**src/rtl/hm01b0_band_ingester.sv**
```systemverilog
// HM01B0 parallel camera capture: resamples the pixel bus into clock and scatters
// each 8-line band into a double-buffered bank of 8x8-block EBRs.
module hm01b0_band_ingester #(
    parameter int IMAGE_WIDTH = 320,
    parameter int NUM_EBRS    = 5,
    parameter int SYNC_STAGES = 2
) (
    input  logic       clock,
    input  logic       nreset,
    input  logic       hm01b0_pixclk,
    input  logic [7:0] hm01b0_pixdata,
    input  logic       hm01b0_hsync,
    input  logic       hm01b0_vsync,
    output logic [2:0] output_block_select,
    output logic       frontbuffer_select,
    output logic [8:0] output_write_addr,
    output logic [7:0] output_pixval,
    output logic       wren
);

    localparam logic [8:0] WIDTH_LIMIT = 9'(IMAGE_WIDTH);
    localparam logic [5:0] EBRS        = 6'(NUM_EBRS);

    logic [SYNC_STAGES-1:0] pixclk_sync;
    logic [SYNC_STAGES-1:0] hsync_sync;
    logic [SYNC_STAGES-1:0] vsync_sync;
    logic [7:0]             pixdata_sync [SYNC_STAGES];
    logic                   pixclk_prev;
    logic                   hsync_prev;
    logic                   vsync_prev;
    logic [SYNC_STAGES:0]   primed;
    logic                   frame_valid;
    logic [8:0]             col;
    logic [2:0]             row;

    logic       pixclk_s;
    logic       hsync_s;
    logic       vsync_s;
    logic [7:0] pixdata_s;
    logic       edges_ok;
    logic       pixel_event;
    logic       line_end;
    logic       vsync_rise;
    logic       vsync_fall;
    logic [5:0] block_idx;
    logic [2:0] block_row;
    logic [2:0] block_col;

    // Edge detection waits until the synchronizers hold real samples, so a vsync
    // already high when reset releases is not mistaken for a new frame.
    always_comb begin
        pixclk_s    = pixclk_sync[SYNC_STAGES-1];
        hsync_s     = hsync_sync[SYNC_STAGES-1];
        vsync_s     = vsync_sync[SYNC_STAGES-1];
        pixdata_s   = pixdata_sync[SYNC_STAGES-1];
        edges_ok    = primed[SYNC_STAGES];
        pixel_event = edges_ok && frame_valid && vsync_s && hsync_s && pixclk_s && !pixclk_prev;
        line_end    = edges_ok && frame_valid && vsync_s && !hsync_s && hsync_prev;
        vsync_rise  = edges_ok && vsync_s && !vsync_prev;
        vsync_fall  = edges_ok && !vsync_s && vsync_prev;
        block_idx   = col[8:3];
        block_row   = 3'(block_idx / EBRS);
        block_col   = 3'(block_idx % EBRS);
    end

    always_ff @(posedge clock) begin
        if (nreset) begin
            pixclk_sync         <= '0;
            hsync_sync          <= '0;
            vsync_sync          <= '0;
            for (int i = 0; i < SYNC_STAGES; i++) begin
                pixdata_sync[i] <= '0;
            end
            pixclk_prev         <= 1'b0;
            hsync_prev          <= 1'b0;
            vsync_prev          <= 1'b0;
            primed              <= '0;
            frame_valid         <= 1'b0;
            col                 <= '0;
            row                 <= '0;
            output_block_select <= '0;
            frontbuffer_select  <= 1'b0;
            output_write_addr   <= '0;
            output_pixval       <= '0;
            wren                <= 1'b0;
        end else begin
            pixclk_sync[0]  <= hm01b0_pixclk;
            hsync_sync[0]   <= hm01b0_hsync;
            vsync_sync[0]   <= hm01b0_vsync;
            pixdata_sync[0] <= hm01b0_pixdata;
            for (int i = 1; i < SYNC_STAGES; i++) begin
                pixclk_sync[i]  <= pixclk_sync[i-1];
                hsync_sync[i]   <= hsync_sync[i-1];
                vsync_sync[i]   <= vsync_sync[i-1];
                pixdata_sync[i] <= pixdata_sync[i-1];
            end
            pixclk_prev <= pixclk_s;
            hsync_prev  <= hsync_s;
            vsync_prev  <= vsync_s;
            primed      <= {primed[SYNC_STAGES-1:0], 1'b1};
            wren        <= 1'b0;

            if (vsync_rise) begin
                frame_valid <= 1'b1;
                col         <= '0;
                row         <= '0;
            end else if (vsync_fall) begin
                frame_valid <= 1'b0;
                col         <= '0;
                row         <= '0;
            end else if (pixel_event) begin
                // col parks at WIDTH_LIMIT so over-long lines drop the excess pixels
                if (col < WIDTH_LIMIT) begin
                    wren                <= 1'b1;
                    output_block_select <= block_col;
                    output_write_addr   <= {block_row, row, col[2:0]};
                    output_pixval       <= pixdata_s;
                    col                 <= col + 9'd1;
                end
            end else if (line_end) begin
                col <= '0;
                row <= row + 3'd1;
                if (row == 3'd7) begin
                    frontbuffer_select <= ~frontbuffer_select;
                end
            end
        end
    end

endmodule

```
**config.mk**
```make
export PLATFORM = ihp-sg13g2
export DESIGN_NAME = hm01b0_band_ingester
export DESIGN_NICKNAME = d
export VERILOG_FILES = /design/src/rtl/hm01b0_band_ingester.sv
export SDC_FILE = /design/constraint.sdc
export NUM_CORES = 1
export LEC_CHECK = 0
export BUFFER_PORTS_ARGS = -buffer_cell sg13g2_buf_4
export CAP_MARGIN = 25
export CORE_MARGIN = 22
export CORE_UTILIZATION = 25
export CTS_CLUSTER_SIZE = 5
export DETAILED_ROUTE_END_ITERATION = 10
export SLEW_MARGIN = 15
export SYNTH_ARGS = -nofsm -noshare
export SYNTH_HDL_FRONTEND = slang
export SYNTH_SLANG_ARGS = --single-unit
```
**constraint.sdc**
```tcl
create_clock -name clock -period 1 [get_ports clock]
set_input_delay 0.25 -clock clock [delete_from_list [all_inputs] [get_ports clock]]
set_output_delay 0.25 -clock clock [all_outputs]
set_load 0.05 [all_outputs]
```
==> flow_summary.ini, run 1 <==
[global_routing]
antenna_found_initial = 0
grt_pass1_vias = 2547
grt_pass1_wl_mm = 16.0
grt_max_degree = 17
overflow = 0
grtUsageTotal_pct = 3.89

[clock_tree]
root_buffer = buf_8
hold_buffers = 0
clock_path_buffers = 2
cts_tree = done
cts.reportedPaths.clkPinSlew_ns = 0.03
cts_sinks = 63
clk_latency_ns = 0.29
h-tree-depth = 4
cts_made_buffers = 17

[routing]
metal2Wirelength_mm = 5.75
dr.pass1.iters = 4
drc = 0
routed-wl-metal3_mm = 4.20
drt-wirelength-per-cell_um = 20.4
routed_via_density = 4.99
drt-total-wl_mm = 10.2
wl_metal4_um = 250
antenna_left = 0
vias = 2494
drtIter0Drc = 135

[pwr]
powerDensity_nw_per_um2 = 888
p_comb_share_pct = 1.9
p_leak_nw = 876
p_sw_mw = 1.01
intPower_mw = 6.06
ir_drop_mv = 15.5
power_frac_seq_pct = 49.1
p_sw_share_pct = 14.2
pwr-share-clk_pct = 49.0

[floorplanning]
ios = 35
initial_core_util_pct = 25.8
well_tap_count = 0
die_height_um = 192
die_w_um = 192
die-area_um2 = 36800
placement_rows = 38
core_area_um2 = 21200

[sta]
max_freq_mhz = 913
drv_slew = 0
drv_fanout = 1
min_period_ns = 1.10
timing_hold_violations_final = 0
finClkSkew_ns = 0.00377
rsz0062_at_grt = true
tightest_slew_ns = 0.231
setup_viol = 28
min_period_over_period_pct = 110
maxSlewHeadroom_pct = 90.8
setup_slack_ns = -0.0950

[placed_design]
port_buffers = 34
place_congestion = 0.500
dp_slack_ns = -0.116
hpwlAfterDp_mm = 7.50
place_area_um2 = 6780

[layout]
fill_cells = 1345
drive_gt1_share_pct = 25.4
mostFrequentLayoutCell = buf_1
syn2layout_area_growth_pct = 45.9
fin_area_um2 = 7960
final_cell_mix = buf_1 (71), tiehi (63), dfrbpq_1 (58)
diodes = 0
nets = 501

[synth]
synth_top_area_share_pct = 56.6
ys_top_cells_by_area = dfrbpq_1 (57%), nor2b_1 (6.2%), nand2_1 (6.0%)
ys_seq_elements = 63
synthFlopType = dfrbpq_1
netlist_area_um2 = 5460
syn_area_per_cell_um2 = 17.6
ys_seq_area_share_pct = 56.6
yosysUniqueCellTypes = 34
netlist_instances = 310
yosysTopAreaCell = dfrbpq_1
yosys_warnings = 1

[critical_path]
cp-start-kind = register
required_ns = 1.16
cp.arrival_ns = 1.26
critPathKind = reg -> reg
crit_path_end_kind = register
worstPathMaxFanout = 7

[run_status]
violations = fanout limit, setup timing
status = finished, violations left

[run]
maxCapViolCount = 0

[worst_hold_path]
hp-class = in -> reg
final timing paths:
check | to | cells after the start | slack (ns) | from
worst min-delay path | pixdata_sync[0][1]$_SDFF_PP0_ | 2 | 0.11 | hm01b0_pixdata[1]
worst max register to register | output_block_select[2]$_SDFFE_PP0P_ | 7 | -0.1 | col[6]$_SDFFE_PP0P_
worst max-delay path | output_block_select[2]$_SDFFE_PP0P_ | 7 | -0.1 | col[6]$_SDFFE_PP0P_
worst min register to register | pixdata_sync[1][2]$_SDFF_PP0_ | 1 | 0.26 | pixdata_sync[0][2]$_SDFF_PP0_
state kept, by name (all words and copies together) (netlist names), 2 cells and up:
name                 cells
primed                   3
hsync_sync               2
pixclk_sync              2
output_pixval            8
output_write_addr        9
pixdata_sync            16
row                      3
output_block_select      3
vsync_sync               2
col                      9
critical path: stages, from the launching register on:
cell      delay (ns)
dfrbpq_2        0.19
buf_4           0.10
nor2b_2         0.17
or4_1           0.13
and4_1          0.16
nor3_2          0.05
nand2b_1        0.09
o21ai_1         0.08
kinds of logic after synthesis:
| logic type | Yosys count | synth area share (%) |
|---|---|---|
| AO/OA/AOI/OAI | 60 | 10.9 |
| AND/OR/NAND/NOR | 149 | 23.6 |
| flip-flops | 63 | 56.6 |
| XOR/XNOR | 14 | 3.72 |
| buffers and inverters | 23 | 5.06 |
| other | 1 | 0.133 |
area by class of cell:
cell class	count	area [um^2]	share of cell area, %
clock buffer	30	844	10.6
inverter	4	23.6	0.296
sequential	63	3100	38.9
tie	63	457	5.74
timing repair buffer	116	1280	16.1
clock inverter	1	5.44	0.0684
multi-input combinational	223	2260	28.4
synth_stat cells, types with 2 or more instances:
master / instances
buf_8: 6
nor2b_1: 37
buf_4: 2
nor2b_2: 2
a221oi_1: 6
inv_1: 3
nor3_1: 8
o21ai_1: 17
a21oi_1: 27
nand2b_1: 5
dfrbpq_1: 63
a22oi_1: 9
and4_1: 2
buf_1: 10
and2_1: 8
xnor2_1: 9
nand2_1: 45
nand3_1: 5
nand4_1: 2
nor2_2: 2
nor2_1: 24
xor2_1: 5
or3_1: 2
stage by stage:
step | cells | setup TNS (ns) | utilization (%) | power, mW | hold slack, ns
2_1_floorplan | 372 | -0.716 | - | 3.57 | 0.246
3_3_place_gp | 463 | -1.54 | 32.0 | 3.62 | 0.249
3_5_place_dp | 463 | -2.08 | 32.0 | 3.63 | 0.248
4_1_cts | 498 | -2.37 | 37.1 | 7.12 | 0.0923
5_1_grt | 500 | -4.13 | 37.6 | 7.26 | 0.0806
6_report | 500 | -1.63 | 37.6 | 7.07 | 0.106
per-layer routing:
metal	track usage, %	vias to the layer above	share of wire, %
Metal3	5.99	59	41
Metal5	0	-	0
Metal1	-	1404	-
Metal2	10.0	1031	56
Metal4	0	0	2.5
power by group through the flow:
stage,Clock [mW],Combinational (mW),Sequential (mW)
detailed placement,0,0.127,3.50
CTS,3.52,0.129,3.47
finish,3.46,0.133,3.47
global placement,0,0.125,3.50
floorplan,0,0.0710,3.50
global route,3.64,0.148,3.47
repair_timing:
item | 4_1_cts | 5_1_grt
endpoints found under the setup margin | 31 | 33
pin swaps | 20 | 15
setup buffers | 5 | 5
gates resized for setup | 36 | 21
(Power assumes the default switching activity.)
==> inputs of run 2 (changes only) <==
CORE_ASPECT_RATIO = 0.8   (was not set)
==> run 2 against run 1 <==
Net effect:
- sequential power about the same
- worst setup slack got worse by 0.072 ns
- non-clock buffer count grew 9
- clock skew rose by 0.0032 ns
- the run still ends with fanout limit, setup timing unresolved
- register-to-register slack got worse by 0.07 ns
- global-route usage fell by 0.054 points
- first-iteration DRC count is 24% lower
==> flow_summary.ini, run 2 (synthesized netlist as in run 1, its figures left out) <==
[placed_design]
dp_slack_ns = -0.170
place_congestion = 0.509
hpwlAfterDp_mm = 7.62
place_inst = 470
port_buffers = 34

[floorplanning]
die-area_um2 = 36800
die_height_um = 176
core_area_um2 = 21200
placement_rows = 34
ios = 35
die_w_um = 209
initial_core_util_pct = 25.8
well_tap_count = 0

[critical_path]
cp_top_family = simple AND/OR/NAND/NOR gates
worstReg2RegStart = col[6]$_SDFFE_PP0P_
cpPeakStageDelay_ns = 0.24
cp.arrival_ns = 1.33
critPathKind = reg -> reg
cp-start-kind = register
worstPathCellList = o21ai_1 > and4_2 > and2_2 > buf_4 > nand2_1 > a21oi_1
worstPathMaxFanout = 5
required_ns = 1.16
crit_cells = 6
crit_path_end_kind = register
rrSetupSlack_ns = -0.17
crit_buf_inv = 1
slowest_stage = and4_2
reg2reg_depth = 6
r2r_end = output_write_addr[1]$_SDFFE_PP0P_

[pwr]
ir_drop_mv = 18.1
powerDensity_nw_per_um2 = 884
p_leak_nw = 880
power.total_mw = 7.07

[sta]
drv_fanout = 1
setup_viol = 30
timing_hold_violations_final = 0
rsz0062_at_grt = true
min_period_over_period_pct = 117
finClkSkew_ns = 0.00696
min_period_ns = 1.17
max_freq_mhz = 857
drv_slew = 0
whs_ns = 0.107
tightest_slew_ns = 0.211
setup_slack_ns = -0.167
fin_tns_setup_ns = -3.68
maxSlewHeadroom_pct = 91.6

[clock_tree]
clk_latency_ns = 0.29
hold_buffers = 0
cts_tree = done
clock_path_buffers = 2
root_buffer = buf_8
cts_sinks = 63
cts_made_buffers = 17
cts.reportedPaths.clkPinSlew_ns = 0.03
h-tree-depth = 4

[routing]
routed_via_density = 5.00
antenna_left = 0
vias = 2545
drt-total-wl_mm = 10.3
routed-wl-metal3_mm = 4.55
dr.pass1.iters = 4
wl_metal4_um = 217
drc = 0
drt-wirelength-per-cell_um = 20.2
drtIter0Drc = 102
metal2Wirelength_mm = 5.51

[global_routing]
grtUsageTotal_pct = 3.84
overflow = 0
grt_max_degree = 17
antenna_found_initial = 0
grt_pass1_wl_mm = 16.0
grt_pass1_vias = 2625

[run_status]
violations = fanout limit, setup timing
status = finished, violations left

[layout]
syn2layout_area_growth_pct = 46.7
nets = 510
layout.cells.non_filler = 509
diodes = 0
largest_reg_flops = 16
drive_gt1_share_pct = 24.6
mostFrequentLayoutCell = buf_1
top_regs = pixdata_sync: 16 flops, col: 9 flops, output_write_addr: 9 flops
regMostFlops = pixdata_sync
final_cell_mix = buf_1 (76), tiehi (63), dfrbpq_1 (60)

[worst_hold_path]
hp-class = in -> reg
hold_path_end = pixdata_sync[0][0]$_SDFF_PP0_
hp-start = hm01b0_pixdata[0]
whs_path_depth = 2

[run]
maxCapViolCount = 0
==> run 2: through the flow <==
step	area, um^2	utilization (%)
6_report	8010	37.8
5_1_grt	8010	37.8
4_1_cts	7940	37.5
3_5_place_dp	6790	32.1
3_3_place_gp	6790	32.1
2_1_floorplan	5940	-
==> run 2: where the power goes <==
group / switching [mW] / internal [mW]
Combinational: 0.0686 / 0.0577
Clock: 0.938 / 2.54
Sequential: 0.00922 / 3.46
Total: 1.02 / 6.06
==> run 2: worst max path at each step <==
stage,from,end,slack [ns]
floorplan,col[6]$_SDFFE_PP0P_,output_write_addr[5]$_SDFFE_PP0P_,-0.04
global placement,col[6]$_SDFFE_PP0P_,output_write_addr[4]$_SDFFE_PP0P_,-0.13
detailed placement,col[6]$_SDFFE_PP0P_,output_write_addr[5]$_SDFFE_PP0P_,-0.17
CTS,col[6]$_SDFFE_PP0P_,output_write_addr[1]$_SDFFE_PP0P_,-0.14
global route,col[6]$_SDFFE_PP0P_,output_write_addr[1]$_SDFFE_PP0P_,-0.23
finish,col[6]$_SDFFE_PP0P_,output_write_addr[1]$_SDFFE_PP0P_,-0.17
==> run 2: repair_timing <==
action | in CTS | in global routing
gates resized for setup | 48 | 11
pin swaps | 18 | 15
endpoints found under the hold margin | 0 | 0
setup endpoints to repair | 31 | 33
setup buffers | 6 | 6
==> run 2: layout make-up <==
cell class,count,area [um^2]
Sequential cell,63,3090
Clock inverter,1,5.44
Clock buffer,30,844
Timing Repair Buffer,125,1340
Fill cell,1305,13200
Inverter,4,23.6
Tie cell,63,457
Multi-Input combinational cell,223,2240
==> run 2: routing by layer <==
layer | vias to the layer above | part of all wire (%) | global-route usage, %
Metal1 | 1415 | - | -
Metal5 | - | 0 | 0
Metal4 | 0 | 2.1 | 0
Metal2 | 1076 | 54 | 9.11
Metal3 | 54 | 44 | 6.54
==> inputs of run 3 (changes only) <==
CORE_UTILIZATION = 41   (was 25)
RECOVER_POWER = 100   (was not set)
TNS_END_PERCENT = 10   (was not set)
==> run 3 against run 2 <==
Net effect:
- critical path depth grew 1
- sequential share of layout area grew 3.4 points
- the run still ends with fanout limit, setup timing unresolved
- via count grew 0.94%
- highest routed layer unchanged
- cell area shrank 8.1%
- largest cell class unchanged
==> flow_summary.ini, run 3 (synthesized netlist as in run 1, its figures left out) <==
[pwr]
ir_drop_mv = 28.8
p_leak_nw = 396
power.total_mw = 5.67
powerDensity_nw_per_um2 = 771

[layout]
fill_cells = 755
drive_gt1_share_pct = 20.7
syn2layout_area_growth_pct = 34.8
fin_area_um2 = 7350
layout.cells.non_filler = 503
mostFrequentLayoutCell = buf_1
final_cell_mix = buf_1 (76), tiehi (63), dfrbpq_1 (60)
nets = 504
largest_reg_flops = 16
diodes = 0
top_regs = pixdata_sync: 16 flops, col: 9 flops, output_write_addr: 9 flops
regMostFlops = pixdata_sync

[critical_path]
slowest_stage = and4_2
cp.arrival_ns = 1.34
crit_path_end_kind = register
cpPeakStageDelay_ns = 0.21
reg2reg_depth = 7
cp-start-kind = register
cp_common_cell = buf_1
r2r_end = output_write_addr[7]$_SDFFE_PP0P_
worstPathMaxFanout = 5
critPathKind = reg -> reg
worstPathCellList = o21ai_1 > and4_2 > buf_1 > nand2_2 > buf_1 > nor3_1 > nor2_1
rrSetupSlack_ns = -0.12
worstReg2RegStart = col[6]$_SDFFE_PP0P_
required_ns = 1.21

[placed_design]
place_area_um2 = 6760
port_buffers = 34
hpwlAfterDp_mm = 7.45
place_inst = 465
place_congestion = 0.492

[sta]
timing_hold_violations_final = 0
setup_viol = 29
maxSlewHeadroom_pct = 92.0
finClkSkew_ns = 0.00456
max_freq_mhz = 889
drv_fanout = 1
whs_ns = 0.0683
drv_slew = 0
setup_slack_ns = -0.125
fin_tns_setup_ns = -2.11
tightest_slew_ns = 0.200
min_period_over_period_pct = 112
min_period_ns = 1.12
rsz0062_at_grt = true

[floorplanning]
die_height_um = 147
core_area_um2 = 13100
ios = 35
well_tap_count = 0
initial_core_util_pct = 41.6
die_w_um = 173
die-area_um2 = 25500
placement_rows = 27

[global_routing]
grt_pass1_wl_mm = 15.4
grt_pass1_vias = 2558
antenna_found_initial = 0
overflow = 0
grtUsageTotal_pct = 5.37
grt_max_degree = 17

[routing]
antenna_left = 0
drt-wirelength-per-cell_um = 19.5
routed_via_density = 5.11
wl_metal4_um = 234
vias = 2569
drtIter0Drc = 161
routed-wl-metal3_mm = 4.16
drc = 0
drt-total-wl_mm = 9.82
metal2Wirelength_mm = 5.43
dr.pass1.iters = 4

[clock_tree]
h-tree-depth = 4
clk_latency_ns = 0.33
hold_buffers = 0
clock_path_buffers = 2
cts_sinks = 63
cts.reportedPaths.clkPinSlew_ns = 0.03
cts_tree = done
root_buffer = buf_4
cts_made_buffers = 17

[worst_hold_path]
hp-class = in -> reg
hp-start = hm01b0_pixdata[5]
whs_path_depth = 2
hold_path_end = pixdata_sync[0][5]$_SDFF_PP0_

[run_status]
status = finished, violations left
violations = fanout limit, setup timing

[run]
maxCapViolCount = 0
[run 3: changes by cell type in the layout (fill, tap and decap cells not counted), sizes merged]
cell	change
buf	-6
[run 3: where the power goes]
group | internal [mW] | total, mW | switching, mW
Clock | 1.35 | 2.08 | 0.729
Sequential | 3.46 | 3.47 | 0.00954
Combinational | 0.0558 | 0.121 | 0.0656
[run 3: area by class of cell]
| class | instances | area (um^2) | share of cell area, % |
|---|---|---|---|
| Sequential cell | 63 | 3090 | 42.0 |
| Timing Repair Buffer | 119 | 1110 | 15.1 |
| Inverter | 4 | 23.6 | 0.321 |
| Tie cell | 63 | 457 | 6.22 |
| Clock buffer | 30 | 486 | 6.61 |
| Multi-Input combinational cell | 223 | 2180 | 29.6 |
| Clock inverter | 1 | 5.44 | 0.0740 |
[run 3: repair_timing]
action,4_1_cts,5_1_grt
setup buffers,1,6
pin swaps,8,6
setup endpoints to repair,30,31
resized for setup,19,17
[run 3: worst max path at each step]
stage                                                to                 from  cells after the start  slack, ns
finish                output_write_addr[7]$_SDFFE_PP0P_  col[6]$_SDFFE_PP0P_                      7      -0.12
global route        output_block_select[2]$_SDFFE_PP0P_  col[6]$_SDFFE_PP0P_                      8      -0.20
CTS                 output_block_select[0]$_SDFFE_PP0P_  col[6]$_SDFFE_PP0P_                      7      -0.13
detailed placement    output_write_addr[3]$_SDFFE_PP0P_  col[7]$_SDFFE_PP0P_                      6      -0.14
global placement      output_write_addr[3]$_SDFFE_PP0P_  col[7]$_SDFFE_PP0P_                      6      -0.10
floorplan             output_write_addr[5]$_SDFFE_PP0P_  col[6]$_SDFFE_PP0P_                      8      -0.05
[run 3: critical path, delay by kind of cell (launching register included)]
family / cells / cell delay, ns
simple gates: 4 / 0.49
flops: 1 / 0.18
buf+inv: 2 / 0.20
compound gates: 1 / 0.13
[run 3: per-stage QoR]
step | setup slack [ns] | util, %
final | -0.125 | 56.0
after global routing | -0.204 | 56.0
after CTS | -0.126 | 55.9
after detailed placement | -0.144 | 51.5
after global placement | -0.103 | 51.5
after floorplan | -0.0466 | -
[run 3: metal layers]
metal   track usage [%]  vias up  share of wire, %
Metal4                0        0               2.4
Metal1                -     1405                 -
Metal5                0        -                 0
Metal3             8.20       37                42
Metal2             14.1     1127                55
